This run uses the ASAP7 PDK with modified .lib files. The gates' delay, capacitance and power values were changed, so the results differ from those of the original ASAP7. The other PDK files (.lef, .gds, wire RC) are unchanged.

## config.mk

```make
export PLATFORM = asap7
export DESIGN_NAME = pipeline_hazard_ctrl
export DESIGN_NICKNAME = d
export VERILOG_FILES = /design/src/rtl/pipeline_hazard_ctrl.sv
export SDC_FILE = /design/constraint.sdc
export NUM_CORES = 1
export LEC_CHECK = 0
export BC_NLDM_LIB_FILES = /design/modified/asap7sc7p5t_AO_RVT_FF_nldm_211120.lib /design/modified/asap7sc7p5t_INVBUF_RVT_FF_nldm_220122.lib /design/modified/asap7sc7p5t_OA_RVT_FF_nldm_211120.lib /design/modified/asap7sc7p5t_SIMPLE_RVT_FF_nldm_211120.lib /design/modified/asap7sc7p5t_SEQ_RVT_FF_nldm_220123.lib
export BUFFER_PORTS_ARGS = -buffer_cell BUFx2_ASAP7_75t_R
export CORE_MARGIN = 1.2
export CORE_UTILIZATION = 55
export CORNER = BC
export DETAILED_ROUTE_END_ITERATION = 6
export PLACE_DENSITY = 0.81
export RECOVER_POWER = 25
export SLEW_MARGIN = 20
export SYNTH_ARGS = -nofsm -noshare
export SYNTH_HDL_FRONTEND = slang
export SYNTH_SLANG_ARGS = --single-unit
```

## constraint.sdc

```tcl
# times in ps, capacitances in fF
create_clock -name clk -period 820 [get_ports clk]
set_input_delay 41 -clock clk [delete_from_list [all_inputs] [get_ports clk]]
set_output_delay 41 -clock clk [all_outputs]
set_load 1 [all_outputs]
```

## src/rtl/pipeline_hazard_ctrl.sv

```systemverilog
// rtl/pipeline_hazard_ctrl.sv - load-use stall and taken-branch flush control with saturating perf counters
module pipeline_hazard_ctrl #(
    parameter int LOAD_LAT = 1
) (
    input  logic        clk,
    input  logic        rst_n,
    input  logic        idex_MemRead,
    input  logic [4:0]  idex_writeReg,
    input  logic [4:0]  ifid_readReg1,
    input  logic [4:0]  ifid_readReg2,
    input  logic        ifid_usesReg2,
    input  logic        exmem_BranchTaken,
    input  logic        cnt_clr,
    output logic        pc_write,
    output logic        ifid_write,
    output logic        idex_bubble,
    output logic        ifid_flush,
    output logic        idex_flush,
    output logic        exmem_flush,
    output logic [1:0]  hz_state,
    output logic [15:0] stall_cycles,
    output logic [15:0] flush_events
);

    typedef enum logic [1:0] {
        RUN   = 2'b00,
        STALL = 2'b01
    } hz_state_t;

    localparam logic [3:0]  LAT_M1  = 4'(LOAD_LAT - 1);
    localparam logic [15:0] CNT_MAX = 16'hFFFF;

    hz_state_t  state_q, state_d;
    logic [3:0] rem_q, rem_d;
    logic       hazard;

    // XZR (r31) is hardwired zero, so a load targeting it can never create a dependency
    assign hazard = idex_MemRead && (idex_writeReg != 5'd31) &&
                    ((idex_writeReg == ifid_readReg1) ||
                     (ifid_usesReg2 && (idex_writeReg == ifid_readReg2)));

    always_comb begin
        state_d     = state_q;
        rem_d       = rem_q;
        pc_write    = 1'b1;
        ifid_write  = 1'b1;
        idex_bubble = 1'b0;
        ifid_flush  = 1'b0;
        idex_flush  = 1'b0;
        exmem_flush = 1'b0;
        if (!rst_n) begin
            state_d = RUN;
            rem_d   = 4'd0;
        end else if (exmem_BranchTaken) begin
            // A taken branch squashes the younger instructions, including any stalled one
            ifid_flush  = 1'b1;
            idex_flush  = 1'b1;
            exmem_flush = 1'b1;
            state_d     = RUN;
            rem_d       = 4'd0;
        end else begin
            case (state_q)
                RUN: begin
                    if (hazard) begin
                        pc_write    = 1'b0;
                        ifid_write  = 1'b0;
                        idex_bubble = 1'b1;
                        if (LOAD_LAT > 1) begin
                            state_d = STALL;
                            rem_d   = LAT_M1;
                        end
                    end
                end
                STALL: begin
                    pc_write    = 1'b0;
                    ifid_write  = 1'b0;
                    idex_bubble = 1'b1;
                    rem_d       = rem_q - 4'd1;
                    if (rem_q == 4'd1) begin
                        state_d = RUN;
                    end
                end
                default: begin
                    state_d = RUN;
                    rem_d   = 4'd0;
                end
            endcase
        end
    end

    always_ff @(posedge clk or negedge rst_n) begin
        if (!rst_n) begin
            state_q <= RUN;
            rem_q   <= 4'd0;
        end else begin
            state_q <= state_d;
            rem_q   <= rem_d;
        end
    end

    always_ff @(posedge clk or negedge rst_n) begin
        if (!rst_n) begin
            stall_cycles <= 16'd0;
            flush_events <= 16'd0;
        end else if (cnt_clr) begin
            stall_cycles <= 16'd0;
            flush_events <= 16'd0;
        end else begin
            if (!pc_write && (stall_cycles != CNT_MAX)) begin
                stall_cycles <= stall_cycles + 16'd1;
            end
            if (exmem_BranchTaken && (flush_events != CNT_MAX)) begin
                flush_events <= flush_events + 16'd1;
            end
        end
    end

    assign hz_state = state_q;

endmodule

```

## asap7_excerpts/config.mk

```make
# From asap7/config.mk (excerpt)
# The design's config.mk overrides what is set with ?=.
export DONT_USE_CELLS          = *x1p*_ASAP7* *xp*_ASAP7*
export DONT_USE_CELLS          += SDF* ICG*
export PLACE_DENSITY ?= 0.60
export MIN_ROUTING_LAYER       ?= M2
export MIN_CLK_ROUTING_LAYER   ?= M4
export MAX_ROUTING_LAYER       ?= M7
```

## asap7_excerpts/tech.lef

```lef
# From asap7/lef/asap7_tech_1x_201209.lef (excerpt)
LAYER M2
  TYPE ROUTING ;
  DIRECTION HORIZONTAL ;
  WIDTH 0.018 ;
  PITCH 0.045 0.036 ;
END M2
LAYER M3
  TYPE ROUTING ;
  DIRECTION VERTICAL ;
  PITCH 0.036 ;
  WIDTH 0.018 ;
END M3
LAYER M4
  TYPE ROUTING ;
  DIRECTION HORIZONTAL ;
  PITCH 0.048 ;
  WIDTH 0.024 ;
END M4
LAYER M5
  TYPE ROUTING ;
  DIRECTION VERTICAL ;
  PITCH 0.048 ;
  WIDTH 0.024 ;
END M5
LAYER M6
  TYPE ROUTING ;
  DIRECTION HORIZONTAL ;
  PITCH 0.064 ;
  WIDTH 0.032 ;
END M6
LAYER M7
  TYPE ROUTING ;
  DIRECTION VERTICAL ;
  PITCH 0.064 ;
  WIDTH 0.032 ;
  TYPE ROUTING ;
  DIRECTION VERTICAL ;
END M7
# From asap7/lef/asap7sc7p5t_28_R_1x_220121a.lef (excerpt)
SITE asap7sc7p5t
  CLASS CORE ;
  SIZE 0.054 BY 0.270 ;
END asap7sc7p5t
```

## asap7_excerpts/setRC.tcl

```tcl
# From asap7/setRC.tcl (excerpt)
# kohm/um and fF/um, for estimates until the routed wires are extracted.
set_layer_rc -layer M2 -resistance 4.62311E-02 -capacitance 1.84542E-01
set_layer_rc -layer M3 -resistance 3.63251E-02 -capacitance 1.53955E-01
set_layer_rc -layer M4 -resistance 2.03083E-02 -capacitance 1.89434E-01
set_layer_rc -layer M5 -resistance 1.93005E-02 -capacitance 1.71593E-01
set_layer_rc -layer M6 -resistance 1.18619E-02 -capacitance 1.76146E-01
set_layer_rc -layer M7 -resistance 1.25311E-02 -capacitance 1.47030E-01
set_wire_rc -signal -resistance 3.23151E-02 -capacitance 1.73323E-01
set_wire_rc -clock -resistance 5.13971E-02 -capacitance 1.44549E-01
```

## asap7_excerpts/modified/cells.lib

```liberty
/* modified .lib: these are not the original PDK's values */
/* Excerpt of the modified library that the flow read. Cells: for some kinds of gate, the type with
   the most total area after synthesis (run 1). It also covers part of the worst setup path after
   synthesis (run 1). Some of that path's arcs have their delay table, with only the index points
   near the path's slews and loads. The other tables are samples, cut to their first index points.
   Units and nominal conditions, the same in each file, are given once. Everything else is left out.
   */
/* /design/modified/asap7sc7p5t_AO_RVT_FF_nldm_211120.lib (modified) */
library (asap7sc7p5t_AO_RVT_FF_nldm_211120) {
  delay_model : table_lookup;
  capacitive_load_unit (1,ff);
  leakage_power_unit : "1pW";
  time_unit : "1ps";
  voltage_unit : "1V";
  input_threshold_pct_fall : 50;
  input_threshold_pct_rise : 50;
  nom_voltage : 0.77;
  output_threshold_pct_fall : 50;
  output_threshold_pct_rise : 50;
  slew_lower_threshold_pct_fall : 10;
  slew_lower_threshold_pct_rise : 10;
  slew_upper_threshold_pct_fall : 90;
  slew_upper_threshold_pct_rise : 90;
  lu_table_template (delay_template_7x7_x1) {
    variable_1 : input_net_transition;
    variable_2 : total_output_net_capacitance;
  }
  cell (AO21x1_ASAP7_75t_R) {
    area : 0.08748;
    leakage_power () {
      value : 194.376;
    }
    pin (Y) {
      direction : output;
      function : "(A1 * A2) + (B)";
      timing () {
        related_pin : "A1";
        timing_sense : positive_unate;
        timing_type : combinational;
        cell_rise (delay_template_7x7_x1) {
          index_1 ("5, 10, 20");
          index_2 ("0.72, 1.44");
          values ( \
            "21.9038, 25.9446", \
            "23.4634, 27.5108", \
            "26.0457, 30.1671" \
          );
        }
      }
    }
    pin (A1) {
      direction : input;
      capacitance : 0.539407;
    }
    pin (A2) {
      direction : input;
      capacitance : 0.551731;
    }
    pin (B) {
      direction : input;
      capacitance : 0.551983;
    }
  }
}
/* /design/modified/asap7sc7p5t_INVBUF_RVT_FF_nldm_220122.lib (modified) */
library (asap7sc7p5t_INVBUF_RVT_FF_nldm_211120) {
  lu_table_template (delay_template_7x7_x1) {
    variable_1 : input_net_transition;
    variable_2 : total_output_net_capacitance;
  }
  power_lut_template (power_template_7x7_x1) {
    variable_1 : input_transition_time;
    variable_2 : total_output_net_capacitance;
  }
  cell (BUFx2_ASAP7_75t_R) {
    area : 0.0729;
    leakage_power () {
      value : 181.785;
    }
    pin (Y) {
      direction : output;
      function : "A";
      timing () {
        related_pin : "A";
        timing_sense : positive_unate;
        timing_type : combinational;
        cell_rise (delay_template_7x7_x1) {
          index_1 ("5, 10, 20");
          index_2 ("1.44, 2.88, 5.76");
          values ( \
            "14.7579, 17.4177, 22.1339", \
            "16.5312, 19.1842, 23.9033", \
            "19.6739, 22.3102, 27.0174" \
          );
        }
      }
    }
    pin (A) {
      direction : input;
      capacitance : 0.542419;
    }
  }
  cell (INVx1_ASAP7_75t_R) {
    area : 0.04374;
    leakage_power () {
      value : 49.2505;
    }
    pin (Y) {
      direction : output;
      function : "!A";
      timing () {
        related_pin : "A";
        timing_sense : negative_unate;
        timing_type : combinational;
        cell_rise (delay_template_7x7_x1) {
          index_1 ("5, 10");
          index_2 ("0.72, 1.44");
          values ( \
            "7.10432, 9.80565", \
            "9.12604, 12.1059" \
          );
        }
      }
      internal_power () {
        related_pin : "A";
        rise_power (power_template_7x7_x1) {
          index_1 ("5, 10, 20");
          index_2 ("0.72, 1.44, 2.88");
          values ( \
            "0.13738, 0.141489, 0.14486", \
            "0.132274, 0.134746, 0.137249", \
            "0.134057, 0.135024, 0.13583" \
          );
        }
      }
    }
    pin (A) {
      direction : input;
      capacitance : 0.690553;
    }
  }
}
/* /design/modified/asap7sc7p5t_OA_RVT_FF_nldm_211120.lib (modified) */
library (asap7sc7p5t_OA_RVT_FF_nldm_211120) {
  lu_table_template (delay_template_7x7_x1) {
    variable_1 : input_net_transition;
    variable_2 : total_output_net_capacitance;
  }
  cell (OAI21x1_ASAP7_75t_R) {
    area : 0.11664;
    leakage_power () {
      value : 184.065;
    }
    pin (Y) {
      direction : output;
      function : "(!A1 * !A2) + (!B)";
      timing () {
        related_pin : "A1";
        timing_sense : negative_unate;
        timing_type : combinational;
        cell_rise (delay_template_7x7_x1) {
          index_1 ("20, 40");
          index_2 ("5.76, 11.52");
          values ( \
            "37.2408, 58.6298", \
            "46.7916, 68.2753" \
          );
        }
      }
    }
    pin (A1) {
      direction : input;
      capacitance : 1.64815;
    }
    pin (A2) {
      direction : input;
      capacitance : 1.43496;
    }
    pin (B) {
      direction : input;
      capacitance : 1.83392;
    }
  }
}
/* /design/modified/asap7sc7p5t_SIMPLE_RVT_FF_nldm_211120.lib (modified) */
library (asap7sc7p5t_SIMPLE_RVT_FF_nldm_250407) {
  lu_table_template (delay_template_7x7) {
    variable_1 : input_net_transition;
    variable_2 : total_output_net_capacitance;
  }
  power_lut_template (power_template_7x7) {
    variable_1 : input_transition_time;
    variable_2 : total_output_net_capacitance;
  }
  cell (AND2x2_ASAP7_75t_R) {
    area : 0.08748;
    pin (Y) {
      direction : output;
      function : "(A * B)";
      timing () {
        related_pin : "B";
        timing_sense : positive_unate;
        timing_type : combinational;
        cell_rise (delay_template_7x7) {
          index_1 ("5, 10");
          index_2 ("1.44, 2.88");
          values ( \
            "22.7021, 26.6198", \
            "24.9715, 28.8723" \
          );
        }
      }
    }
    pin (A) {
      direction : input;
      capacitance : 0.62208;
    }
    pin (B) {
      direction : input;
      capacitance : 0.634712;
    }
  }
  cell (AND3x1_ASAP7_75t_R) {
    area : 0.08748;
    cell_leakage_power : 172.168;
    leakage_power () {
      value : 172.168;
    }
    pin (Y) {
      direction : output;
      function : "(A * B * C)";
    }
    pin (A) {
      direction : input;
      capacitance : 0.718654;
    }
    pin (B) {
      direction : input;
      capacitance : 0.673692;
    }
    pin (C) {
      direction : input;
      capacitance : 0.709959;
    }
  }
  cell (NAND2x1_ASAP7_75t_R) {
    area : 0.08748;
    cell_leakage_power : 179.636;
    leakage_power () {
      value : 179.636;
    }
    pin (Y) {
      direction : output;
      function : "(!A) + (!B)";
      timing () {
        related_pin : "A";
        timing_sense : negative_unate;
        timing_type : combinational;
        cell_rise (delay_template_7x7) {
          index_1 ("5, 10, 20");
          index_2 ("0.72, 1.44");
          values ( \
            "10.5467, 13.2698", \
            "12.7758, 15.5152", \
            "16.7202, 19.9796" \
          );
        }
      }
    }
    pin (A) {
      direction : input;
      capacitance : 1.17609;
    }
    pin (B) {
      direction : input;
      capacitance : 1.1778;
    }
  }
  cell (NOR2x1_ASAP7_75t_R) {
    area : 0.08748;
    cell_leakage_power : 100.462;
    leakage_power () {
      value : 100.462;
    }
    pin (Y) {
      direction : output;
      function : "(!A * !B)";
      timing () {
        related_pin : "A";
        timing_sense : negative_unate;
        timing_type : combinational;
        cell_rise (delay_template_7x7) {
          index_1 ("5, 10, 20");
          index_2 ("0.72, 1.44");
          values ( \
            "7.89409, 10.0919", \
            "9.31204, 11.58", \
            "11.1388, 13.8429" \
          );
        }
      }
    }
    pin (A) {
      direction : input;
      capacitance : 1.24196;
    }
    pin (B) {
      direction : input;
      capacitance : 1.25878;
    }
  }
  cell (OR3x1_ASAP7_75t_R) {
    area : 0.08748;
    cell_leakage_power : 149.982;
    leakage_power () {
      value : 149.982;
    }
    pin (Y) {
      direction : output;
      function : "(A) + (B) + (C)";
    }
    pin (A) {
      direction : input;
      capacitance : 0.679843;
    }
    pin (B) {
      direction : input;
      capacitance : 0.637714;
    }
    pin (C) {
      direction : input;
      capacitance : 0.672119;
    }
  }
  cell (OR4x2_ASAP7_75t_R) {
    area : 0.11664;
    pin (Y) {
      direction : output;
      function : "(A) + (B) + (C) + (D)";
      timing () {
        related_pin : "A";
        timing_sense : positive_unate;
        timing_type : combinational;
        cell_fall (delay_template_7x7) {
          index_1 ("40, 80, 160");
          index_2 ("2.88, 5.76");
          values ( \
            "41.6693, 47.035", \
            "50.8203, 56.2743", \
            "64.6339, 70.2077" \
          );
        }
      }
      timing () {
        related_pin : "D";
        timing_sense : positive_unate;
        timing_type : combinational;
        cell_rise (delay_template_7x7) {
          index_1 ("40, 80, 160");
          index_2 ("1.44, 2.88");
          values ( \
            "21.8665, 24.2743", \
            "27.0688, 29.5563", \
            "33.1027, 35.8118" \
          );
        }
      }
    }
    pin (A) {
      direction : input;
      capacitance : 0.683231;
    }
    pin (B) {
      direction : input;
      capacitance : 0.638529;
    }
    pin (C) {
      direction : input;
      capacitance : 0.63615;
    }
    pin (D) {
      direction : input;
      capacitance : 0.654904;
    }
  }
  cell (TIEHIx1_ASAP7_75t_R) {
    area : 0.04374;
    cell_leakage_power : 2.31779;
    leakage_power () {
      value : 2.31779;
    }
    pin (H) {
      direction : output;
      function : "1";
    }
  }
  cell (XNOR2x2_ASAP7_75t_R) {
    area : 0.16038;
    cell_leakage_power : 416.786;
    leakage_power () {
      value : 416.786;
    }
    pin (Y) {
      direction : output;
      function : "(A * B) + (!A * !B)";
      timing () {
        related_pin : "B";
        timing_sense : non_unate;
        timing_type : combinational;
        cell_rise (delay_template_7x7) {
          index_1 ("5, 10, 20");
          index_2 ("1.44, 2.88, 5.76");
          values ( \
            "19.672, 21.8769, 25.817", \
            "21.0956, 23.2937, 27.2386", \
            "23.6508, 25.8476, 29.7955" \
          );
        }
      }
      internal_power () {
        related_pin : "B";
        rise_power (power_template_7x7) {
          index_1 ("5, 10, 20");
          index_2 ("1.44, 2.88, 5.76");
          values ( \
            "0.922507, 0.937066, 0.949421", \
            "0.913694, 0.927382, 0.940493", \
            "0.908352, 0.922313, 0.935546" \
          );
        }
      }
    }
    pin (A) {
      direction : input;
      capacitance : 1.00648;
    }
    pin (B) {
      direction : input;
      capacitance : 0.943336;
    }
  }
}
/* /design/modified/asap7sc7p5t_SEQ_RVT_FF_nldm_220123.lib (modified) */
library (asap7sc7p5t_SEQ_RVT_FF_nldm_220123) {
  lu_table_template (delay_template_7x7) {
    variable_1 : input_net_transition;
    variable_2 : total_output_net_capacitance;
  }
  power_lut_template (passive_power_template_7x1) {
    variable_1 : input_transition_time;
  }
  cell (DFFASRHQNx1_ASAP7_75t_R) {
    area : 0.37908;
    leakage_power () {
      value : 230.712;
    }
    pin (QN) {
      direction : output;
      function : "IQN";
      timing () {
        related_pin : "CLK";
        timing_sense : non_unate;
        timing_type : rising_edge;
        cell_fall (delay_template_7x7) {
          index_1 ("5, 10");
          index_2 ("2.88, 5.76");
          values ( \
            "57.0431, 68.7957", \
            "58.9193, 70.6684" \
          );
        }
      }
    }
    pin (CLK) {
      direction : input;
      capacitance : 0.503152;
      internal_power () {
        when : "(!D * !RESETN * !SETN * !QN)";
        rise_power (passive_power_template_7x1) {
          index_1 ("5, 10");
          values ( \
            "0.304395, 0.299991" \
          );
        }
      }
    }
    pin (D) {
      direction : input;
      capacitance : 0.623429;
    }
    pin (RESETN) {
      direction : input;
      capacitance : 0.802909;
    }
    pin (SETN) {
      direction : input;
      capacitance : 1.16446;
    }
    ff (IQN,IQNN) {
      clear : "!SETN";
      clocked_on : "CLK";
      next_state : "!D";
      preset : "!RESETN";
    }
  }
}
```

Results with the modified .lib:
### Word level (Yosys, flattened, before mapping)

Index checks and enable logic that the tools add are counted.

| word-level totals | value |
|---|---|
| output and inout port bits | 40 |
| flip-flop bits (word level) | 38 |
| bits of input ports | 21 |
| word-level logic and storage cells | 48 |

| operators by class | value |
|---|---|
| multiplexer cells | 21 |
| equal/unequal tests | 9 |
| add/subtract/negate cells | 3 |
| reductions and logical operators | 11 |

Operator list:

| cell | number |
|---|---|
| $mux 16 | 4 |
| $add 16x1->16 const B | 2 |
| $ne 16x16->1 const B | 2 |
| $eq 5x5->1 | 2 |
| $mux 1 | 8 |
| $mux 4 | 2 |
| $pmux 4 s2 | 1 |
| $mux 2 | 3 |
| $logic_and 1x1->1 | 5 |
| $ne 5x5->1 const B | 1 |
| $eq 4x1->1 const B | 1 |
| $ne 4x4->1 const B | 1 |
| $pmux 1 s2 | 2 |
| $pmux 2 s2 | 1 |
| $reduce_bool 2->1 | 2 |
| $sub 4x1->4 const B | 1 |
| $ne 3x3->1 const B | 1 |
| $eq 2x1->1 const B | 1 |
| $logic_not 2->1 | 1 |
| $reduce_and 2->1 | 1 |
| $logic_not 1->1 | 1 |
| $logic_or 1x1->1 | 1 |

### Logic depth before layout (Yosys ltp)

Gate-level depths: netlist (run 1).

| depth | value |
|---|---|
| depth after elaboration | 12 |
| gate-level depth with buffers | 8 |
| depth with buffers taken out | 6 |

### Worst setup path after synthesis (run 1)

No wires, ideal clock.

| timing | value |
|---|---|
| path type | register -> register |
| start point | register flush_events[0] |
| end point | register flush_events[6] |
| buffers on the path | 0 |
| arrival | 267.2 ps |
| cell stages (with the launch flop) | 7 |
| path slack | 534.5 ps |
| setup time | 18.3 ps |
| period minus slack after synthesis | 285.5 ps |
| required time | 801.7 ps |
| path through | DFFASRHQNx1 > OR4x2 > OR5x2 > OAI21x1 > OR4x2 > XNOR2x2 > AND2x2 |

| on the way | value |
|---|---|
| longest elaborated chain between the ends | 3 |
| elaborated cells on any way between the ends | 6 |
| those cells by class | 1 x add/sub; 1 x eq/ne; 2 x mux; 2 x reduce/logical |

RTL lines:

| item | line | source |
|---|---|---|
| from (decl) | 22 | `output logic [15:0] flush_events` |
| from (signal assigned) | 113 | `flush_events <= flush_events + 16'd1;` |
| $add 16x1->16 or $ne 16x16->1 (tied branches) | 113, 112 |  |
| $mux 16 or $logic_and 1x1->1 (tied branches) | 112 | `if (exmem_BranchTaken && (flush_events != CNT_MAX)) begin` |
| $mux 16 or $reduce_bool 2->1 (tied branches) | -- |  |

Several ways; a longest one is shown, not always the timed one. The select of a mux whose other input is x is not followed.
A chain may end at the register's enable or synchronous reset.

### Final worst setup path (run 1)

Ends and elaborated chain as after synthesis.

### Cells and area after synthesis (run 1), for the excerpt's cell types

Instances and area:

| library cell | number | total area (sq um) |
|---|---|---|
| DFFASRHQNx1 | 32 | 12.131 |
| XNOR2x2 | 13 | 2.085 |
| INVx1 | 36 | 1.575 |
| OR3x1 | 17 | 1.487 |
| AND3x1 | 15 | 1.312 |
| AND2x2 | 13 | 1.137 |
| NAND2x1 | 13 | 1.137 |
| BUFx2 | 12 | 0.875 |
| OAI21x1 | 6 | 0.700 |
| NOR2x1 | 6 | 0.525 |
| OR4x2 | 4 | 0.467 |
| AO21x1 | 2 | 0.175 |
| TIEHIx1 | 1 | 0.044 |
| types not in the excerpt (13) | 42 | 4.943 |
| all cells | 212 | 28.591 |

### Worst setup path after synthesis (run 1), arc by arc

No wires, ideal clock.

| launch | value |
|---|---|
| path type | register -> register |
| clock arrival at the launching flip-flop | 0.0 ps |

Arc by arc:

| library cell | timing arc | transitions | input slew (ps) | fanout | output load (fF) | arc delay (ps) | arrival at the output (ps) |
|---|---|---|---|---|---|---|---|
| DFFASRHQNx1 | CLK->QN | rise->fall | 0.0 | 6 | 4.47 | 61.7 | 61.7 |
| OR4x2 | A->Y | fall->fall | 41.9 | 6 | 4.79 | 45.7 | 107.3 |
| OR5x2 | E->Y | fall->fall | 21.8 | 5 | 4.22 | 49.0 | 156.3 |
| OAI21x1 | A1->Y | fall->rise | 22.3 | 9 | 7.21 | 43.7 | 200.0 |
| OR4x2 | D->Y | rise->rise | 70.8 | 2 | 1.62 | 26.2 | 226.2 |
| XNOR2x2 | B->Y | rise->rise | 9.8 | 1 | 0.63 | 19.8 | 246.0 |
| AND2x2 | B->Y | rise->rise | 6.6 | 1 | 0.62 | 21.2 | 267.2 |

| at the end point | value |
|---|---|
| arrival | 267.2 ps |
| required time | 801.7 ps |
| path slack | 534.5 ps |

Results with the modified .lib:
==> out/qor.yml, run 1 <==
hold_ws_ps: 8.73
crit_path_frequent_cell: "OR4x2"
fmax_mhz: 3300
synth.distinct_cells: 26
worst-endpoint-required_ps: 849
root_buffer: "BUFx2"
setup_viol: 0
syn_area_per_cell_um2: 0.135
synthTopCellsByArea: "DFFASRHQNx1, XNOR2x2, INVx1"
io_buffers: 58
clk_latency_ps: 42
slew_headroom: 0.340
path_class: "flip-flop to flip-flop"
worstPathCellList: "OR4x2 > OR5x2 > OAI21x1 > OR4x2 > XNOR2x2 > AND2x2"
fp.dieW_um: 9.61
hp-start: "cnt_clr"
cpPeakStageDelay_ps: 72
fin_setup_tns_ps: 0
syn_to_final_growth_pct: 23.7
irDropWorstVdd_uv: 502
outcome: "complete, no violations"
fin_crit_sh: 0.369
arrival_ps: 332
drv_cap: 0
fin_crit_ps: 303
yosys-top-cells-count: "INVx1, DFFASRHQNx1, OR3x1"
first_pass_iters: 4
die-area_um2: 92.4
ys_ff_latch: 32
drv_slew: 0
worstMarginPinSlew_ps: 211
rows: 26
cts_buffer_depth: 2
hpwlAfterDp_um: 407
mappedNetlistArea_um2: 28.6
finalPower_mw: 0.0696
holdBufCountCts: 0
ioPinCount: 61
grt_max_degree: 35
gp_congestion: 0.550
synthMostInstantiatedCell: "INVx1"
cp_slowest_cell: "DFFASRHQNx1"
hold_viol_final: 0
synth_area_leader_cell: "DFFASRHQNx1"
drive_gt1_frac: 0.397
powerDensity_nw_per_um2: 1970
ys_warn_count: 1
final_util: 0.707
netlist_instances: 212
ys_seq_area_frac: 0.424
start_util: 0.571
critPathLaunch: "flush_events[0]"
vias: 2076
power_leakage_nw: 38.3
cts_inserted_buffers: 5
htree_levels: 2
cp_max_fo: 9
r2r_start: "flush_events[0]"
viasPerCell: 5.95
core_area_um2: 50.0
grt_pass1_vias: 2009
critical_path.startpoint_type: "flip-flop"
wl_m2_um: 169
drc: 0
holdCritPathClass: "input pin to flip-flop"
track_usage: 0.0706
diodes: 0
grt_pass1_wl_um: 834
grt_overflow: 0
antenna_left: 0
worstSetupEndpointType: "flip-flop"
rsz0062_at_grt: "no"
num-nets-final: 318
finalWirelength_um: 517
wl_m3_um: 245
cts_setup_buffers: 0
yosysTopAreaCellShare: 0.424
dr.first_iter.drc_count: 35
cts_resized: 0
cts_tree: "done"
m4_length_um: 62
die_y_um: 9.61
clock_sinks: 32
synth_ff_type: "DFFASRHQNx1"
async_flop_share: 1.00
skew_ps: 3.73
wl_per_cell_um: 1.48
clkSlewWorstSetupHoldPaths_ps: 24
## sequential cells by signal, summed over array words and instances (netlist names)
signal	cells
stall_cycles	16
flush_events	16
## cell type report
class / instances / area, um^2
repair buffers: 58 / 4.23
inverters: 36 / 1.57
fillers: 300 / 14.7
tie cells: 34 / 1.49
well taps: 52 / 1.52
flip-flops and latches: 32 / 12.1
clock inverters: 1 / 0.0583
clock buffers: 6 / 0.437
multi-input cells: 130 / 13.9
## worst paths after layout
check	to	slack, ps	depth (start not counted)
min in group asynchronous	flush_events[10]	13	1
max in group asynchronous	stall_cycles[11]	782	1
setup / recovery	flush_events[6]	517	6
setup reg to reg	flush_events[6]	517	6
hold reg to reg	stall_cycles[15]	60	1
hold / removal	flush_events[15]	9	2
## worst max-delay path, delay by kind of cell (launching register included)
family,cells,cell delay [ps]
and+or+nand+nor,4,148
AOI/OAI and AO/OA,1,48
DFF,1,72
xor gates and xnor gates,1,20
## metal layers
metal,track usage,share of wire,vias to the layer above
M7,0,0,-
M6,0,0,0
M5,0.0368,0.077,0
M4,0.0363,0.12,44
M3,0.138,0.47,135
M2,0.137,0.33,1079
M1,-,-,818
## through the flow
step                area [um^2]  instances  worst slack (ps)
floorplan                  30.0        244               535
global route               35.4        349               508
detailed placement         34.9        342               493
finish                     35.4        349               517
global placement           34.9        342               495
CTS                        35.4        349               517
## cells by family (layout without fill, tap and decap cells)
group	Yosys count	count (layout)	synth area share
AND/OR/NAND/NOR	93	93	0.303
other	2	34	0.00306
AO/OA/AOI/OAI	15	15	0.0607
flip-flops	32	32	0.424
buffers and inverters	48	101	0.0857
XOR/XNOR	22	22	0.123
## report_power, final
part           total (mW)  switching (mW)  internal (mW)  leakage, nW
clock              0.0275          0.0189        0.00854        0.595
sequential         0.0299        0.000565         0.0293         3.86
combinational      0.0123         0.00742        0.00481         33.9
## layout by cell type, fill, tap and decap left out, drive strengths merged
| master | Yosys | routed |
|---|---|---|
| OAI21 | 6 | 6 |
| INV | 36 | 37 |
| TIEHI | 1 | 32 |
| TIELO | 1 | 2 |
| OR4 | 15 | 15 |
| BUF | 12 | 64 |
| AO21 | 2 | 2 |
| NOR2 | 6 | 6 |
| XOR2 | 9 | 9 |
| OA21 | 2 | 2 |
| AO22 | 1 | 1 |
| XNOR2 | 13 | 13 |
| AOI21 | 1 | 1 |
| AND5 | 1 | 1 |
| AND2 | 13 | 13 |
| NAND2 | 13 | 13 |
| AOI211 | 1 | 1 |
| AND3 | 15 | 15 |
| OR5 | 4 | 4 |
| OA211 | 2 | 2 |
| OR2 | 7 | 7 |
| DFFASRHQN | 32 | 32 |
| OR3 | 19 | 19 |
No activity file was read; power rests on OpenSTA's default activity.
==> run 2, diff against run 1 <==
--- a/config.mk
+++ b/config.mk
@@ -5,13 +5,14 @@
 export SDC_FILE = /design/constraint.sdc
 export NUM_CORES = 1
 export LEC_CHECK = 0
+export ABC_AREA = 1
 export BC_NLDM_LIB_FILES = /design/modified/asap7sc7p5t_AO_RVT_FF_nldm_211120.lib /design/modified/asap7sc7p5t_INVBUF_RVT_FF_nldm_220122.lib /design/modified/asap7sc7p5t_OA_RVT_FF_nldm_211120.lib /design/modified/asap7sc7p5t_SIMPLE_RVT_FF_nldm_211120.lib /design/modified/asap7sc7p5t_SEQ_RVT_FF_nldm_220123.lib
 export BUFFER_PORTS_ARGS = -buffer_cell BUFx2_ASAP7_75t_R
 export CORE_MARGIN = 1.2
 export CORE_UTILIZATION = 55
 export CORNER = BC
 export DETAILED_ROUTE_END_ITERATION = 6
-export PLACE_DENSITY = 0.81
+export PLACE_DENSITY = 0.78
 export RECOVER_POWER = 25
 export SLEW_MARGIN = 20
 export SYNTH_ARGS = -nofsm -noshare
==> constraint.sdc (replaced) <==
# times in ps, capacitances in fF
create_clock -name clk -period 310 [get_ports clk]
set_input_delay 15.5 -clock clk [delete_from_list [all_inputs] [get_ports clk]]
set_output_delay 15.5 -clock clk [all_outputs]
set_load 1 [all_outputs]
Results with the modified .lib:
==> out/qor.yml, run 2 <==
synthTopCellsByArea: "DFFASRHQNx1, NOR2x1, XOR2x2"
cp_slowest_cell: "DFFASRHQNx1"
cp_max_fo: 13
p_sw_frac: 0.389
setup_viol: 0
worst-endpoint-required_ps: 340
cts_inserted_buffers: 5
cts_buffer_depth: 2
fin_crit_ps: 296
ys_ff_latch: 32
root_buffer: "BUFx2"
cts_tree: "done"
rows: 30
p_int_mw: 0.177
power_leakage_nw: 56.4
first_pass_iters: 3
outcome: "complete, no violations"
syn_area_per_cell_um2: 0.136
synth.distinct_cells: 30
htree_levels: 2
fmax_mhz: 3380
synth_area_leader_cell: "DFFASRHQNx1"
netlist_instances: 293
vias: 2645
ioPinCount: 61
gp_congestion: 0.552
cpPeakStageDelay_ps: 68
synth_ff_type: "DFFASRHQNx1"
yosysTopAreaCellShare: 0.305
worstSetupEndpointType: "flip-flop"
reg2reg_depth: 9
start_util: 0.582
clkPwrFrac: 0.407
drc: 0
arrival_ps: 325
antenna_left: 0
irDropWorstVdd_uv: 1720
holdCritPathClass: "input pin to asynchronous set/reset pin"
die_y_um: 10.9
powerDensity_nw_per_um2: 6040
hold_viol_final: 0
cts_setup_buffers: 0
placed_area_um2: 46.9
reg_top3: "flush_events x16, stall_cycles x16"
finalWirelength_um: 695
p_seq_frac: 0.335
grt_overflow: 0
cts_resized: 0
p_comb_frac: 0.258
drv_cap: 0
clk_latency_ps: 45
fin_crit_sh: 0.953
crit_path_frequent_cell: "NAND2x1"
wl_per_cell_um: 1.54
worstMarginPinSlew_ps: 133
final_cell_area_um2: 47.9
slew_headroom: 0.583
io_buffers: 58
skew_ps: 4.49
fp.dieW_um: 10.9
viasPerCell: 5.88
core_area_um2: 68.2
mappedNetlistArea_um2: 39.7
clock_sinks: 32
synthMostInstantiatedCell: "NOR2x1"
dr.first_iter.drc_count: 93
ys_seq_area_frac: 0.305
nFillCells: 392
worstPathCellList: "INVx4 > NAND2x1 > OR4x2 > NOR3x2 > NOR2x2 > NOR2x2 > BUFx6f > NAND2x1 > NAND2x1"
diodes: 0
num-nets-final: 410
final_common_cell: "BUFx2"
critical_path.startpoint_type: "flip-flop"
rsz0062_at_grt: "no"
grt_pass1_vias: 2580
grt_max_degree: 34
layout_common_cells: "BUFx2, NOR2x1, NAND2x1"
grt_pass1_wl_um: 1190
drv_slew: 0
path_class: "flip-flop to flip-flop"
hold_ws_ps: 10.6
die-area_um2: 119
clkSlewWorstSetupHoldPaths_ps: 30
track_usage: 0.0752
switchingPower_mw: 0.113
drive_gt1_frac: 0.385
holdBufCountCts: 1
fin_setup_tns_ps: 0
hpwlAfterDp_um: 543
yosys-top-cells-count: "NOR2x1, NAND2x1, INVx1"
async_flop_share: 1.00
syn_to_final_growth_pct: 20.7
ys_warn_count: 1
==> run 2: cell types whose count changed after synthesis, sizes merged, moves of 4 or more <==
cell / previous run / this run
NOR2: 6 / 62
NAND2: 13 / 53
NOR3: 0 / 21
XOR2: 9 / 28
AND3: 15 / 2
OR3: 19 / 6
AND2: 13 / 2
XNOR2: 13 / 5
OR2: 7 / 1
AOI21: 1 / 5
INV: 36 / 40
==> run 2: power groups by stage <==
| stage | clock, mW | combinational, mW | sequential [mW] |
|---|---|---|---|
| final | 0.118 | 0.0747 | 0.0970 |
| after global routing | 0.123 | 0.0789 | 0.0974 |
| after CTS | 0.118 | 0.0753 | 0.0969 |
| after detailed placement | 0 | 0.0749 | 0.0997 |
| after global placement | 0 | 0.0742 | 0.0997 |
| after floorplan | 0 | 0.0567 | 0.0989 |
==> run 2: worst max-delay path, delay by kind of cell, from the launching register on <==
family / cells / cell delay, ps
and+or+nand+nor: 7 / 153
DFF: 1 / 68
buffers and inverters: 2 / 52
==> run 2: final cells by class <==
class / count / area (um^2) / share of cell area
Sequential cell: 32 / 12.1 / 0.253
Multi-Input combinational cell: 206 / 24.3 / 0.507
Inverter: 40 / 1.94 / 0.0405
Tie cell: 34 / 1.49 / 0.0310
Clock buffer: 6 / 0.802 / 0.0167
Tap cell: 60 / 1.75 / 0.0365
Timing Repair Buffer: 70 / 5.37 / 0.112
Clock inverter: 2 / 0.131 / 0.00274
==> run 2: layer usage <==
layer / up-vias / track usage / wire, um
M7: - / 0 / 0
M5: 0 / 0.0268 / 25
M1: 1050 / - / -
M2: 1439 / 0.167 / 271
M4: 30 / 0.0293 / 61
M3: 126 / 0.143 / 336
M6: 0 / 0 / 0
==> run 2: logic make-up (layout without fill, tap and decap cells) <==
| group | count (synthesis) | in the layout | share of synthesized area |
|---|---|---|---|
| flip-flops | 32 | 32 | 0.305 |
| AND/OR/NAND/NOR | 164 | 164 | 0.453 |
| other | 2 | 34 | 0.00220 |
| AO/OA/AOI/OAI | 9 | 9 | 0.0261 |
| buffers and inverters | 53 | 118 | 0.0800 |
| XOR/XNOR | 33 | 33 | 0.133 |
==> run 2: final timing paths <==
kind	start	end	slack (ps)
min in group clk	exmem_BranchTaken	flush_events[7]	13
max	flush_events[7]	flush_events[1]	14
min reg2reg	stall_cycles[13]	stall_cycles[13]	64
min	rst_n	flush_events[5]	11
max reg2reg	flush_events[7]	flush_events[1]	14
max in group asynchronous	rst_n	stall_cycles[9]	263
==> run 2: metrics by stage <==
step	utilization	total power [mW]	setup slack, ps	std cells
finish	0.702	0.290	14.4	450
global route	0.702	0.300	3.61	450
CTS	0.703	0.291	15.9	450
detailed placement	0.688	0.175	21.9	441
global placement	0.688	0.174	27.5	441
floorplan	-	0.156	15.1	325
==> run 3, diff against run 2 <==
--- a/config.mk
+++ b/config.mk
@@ -14,6 +14,7 @@
 export DETAILED_ROUTE_END_ITERATION = 6
 export PLACE_DENSITY = 0.78
 export RECOVER_POWER = 25
+export SETUP_SLACK_MARGIN = 40.0
 export SLEW_MARGIN = 20
 export SYNTH_ARGS = -nofsm -noshare
 export SYNTH_HDL_FRONTEND = slang
Results with the modified .lib:
==> out/qor.yml, run 3 (synthesis gave the netlist of run 2 again) <==
outcome: "complete, no violations"
die-area_um2: 119
reg_top3: "flush_events x16, stall_cycles x16"
num-nets-final: 431
clkSlewWorstSetupHoldPaths_ps: 28
first_pass_iters: 2
grt_pass1_vias: 2601
p_comb_frac: 0.311
cpPeakStageDelay_ps: 70
arrival_ps: 294
nFillCells: 372
clkPwrFrac: 0.323
ioPinCount: 61
hold_viol_final: 0
fp.dieW_um: 10.9
diodes: 0
power_leakage_nw: 62.7
io_buffers: 58
root_buffer: "BUFx2"
worstPathCellList: "NOR2x2 > NAND2x2 > OR4x2 > NOR3x2 > NOR2x2 > NOR2x2 > BUFx6f > NAND2x2 > NAND2x2"
grt_max_degree: 34
cts_inserted_buffers: 5
fin_setup_tns_ps: 0
slew_headroom: 0.603
rsz0062_at_grt: "yes"
dr.first_iter.drc_count: 66
critical_path.startpoint_type: "flip-flop"
skew_ps: 4.25
drc: 0
cp_slowest_cell: "DFFASRHQNx1"
worst-endpoint-required_ps: 338
die_y_um: 10.9
p_seq_frac: 0.367
core_area_um2: 68.2
layout_common_cells: "BUFx2, NOR2x1, INVx1, NAND2x1"
fin_crit_sh: 0.859
track_usage: 0.0748
start_util: 0.582
placed_area_um2: 47.1
final_common_cell: "BUFx2"
cp_max_fo: 6
grt_pass1_wl_um: 1190
worstMarginPinSlew_ps: 127
path_class: "flip-flop to flip-flop"
drive_gt1_frac: 0.429
switchingPower_mw: 0.107
cts_buffer_depth: 2
p_int_mw: 0.155
rows: 30
powerDensity_nw_per_um2: 5240
clk_latency_ps: 44
htree_levels: 2
vias: 2763
irDropWorstVdd_uv: 2100
antenna_left: 0
fmax_mhz: 3760
drv_cap: 0
wl_per_cell_um: 1.56
critPathBufInv: 1
finalWirelength_um: 731
cp_top_family: "simple AND/OR/NAND/NOR gates"
worstSetupEndpointType: "flip-flop"
ff_latch_area_um2: 12.1
viasPerCell: 5.88
final_cell_area_um2: 50.0
hpwlAfterDp_um: 556
gp_congestion: 0.559
p_sw_frac: 0.408
syn_to_final_growth_pct: 25.9
drv_slew: 0
clock_sinks: 32
setup_viol: 0
fin_crit_ps: 266
multi_input_area_um2: 24.7
holdCritPathClass: "input pin to flip-flop"
grt_overflow: 0
cts_tree: "done"
==> run 3: power groups by stage <==
stage	registers, mW	clock network [mW]	logic, mW
floorplan	0.0989	0	0.0568
detailed placement	0.0996	0	0.0750
global route	0.0965	0.0895	0.0855
CTS	0.0963	0.0856	0.0787
finish	0.0961	0.0845	0.0815
global placement	0.0997	0	0.0742
==> run 3: area by class of cell <==
type	count	share of cell area
clock buffers	7	0.0120
inverters	40	0.0388
multi-input cells	206	0.494
flip-flops and latches	32	0.243
well taps	60	0.0350
tie cells	34	0.0297
repair buffers	91	0.148
==> run 3: repair_timing <==
action | CTS | global route
pin swaps | 2 | 3
resized for setup | 5 | 4
setup endpoints to repair | 27 | 15
endpoints found under the hold margin | 32 | 0
hold buffers | 1 | 0
cloned | 0 | 0
setup buffers | 11 | 9
==> run 3: path summary, 6_finish.rpt <==
path | slack, ps | from | endpoint | cells past startpoint
max in group asynchronous | 264 | rst_n | stall_cycles[7] | 3
min reg2reg | 64 | stall_cycles[13] | stall_cycles[13] | 2
min in group asynchronous | 18 | rst_n | flush_events[3] | 3
min | 12 | cnt_clr | flush_events[0] | 2
max | 44 | flush_events[1] | flush_events[6] | 9
max reg2reg | 44 | flush_events[1] | flush_events[6] | 9
==> run 3: routing by layer <==
layer | global-route usage | wire (um)
M2 | 0.157 | 277
M3 | 0.152 | 363
M4 | 0.0309 | 67
M5 | 0.0230 | 23
M6 | 0 | 0
M7 | 0 | 0
==> run 3: per-stage QoR <==
step           instances  worst slack, ps   util  hold slack (ps)  total power, mW
5_1_grt              470             37.3  0.733             11.6            0.271
4_1_cts              461             40.6  0.718             6.64            0.261
2_1_floorplan        325             18.9      -            -5.12            0.156
3_3_place_gp         442             21.4  0.691             44.2            0.174
3_5_place_dp         442             19.4  0.691             44.3            0.175
6_report             470             43.7  0.733             11.8            0.262
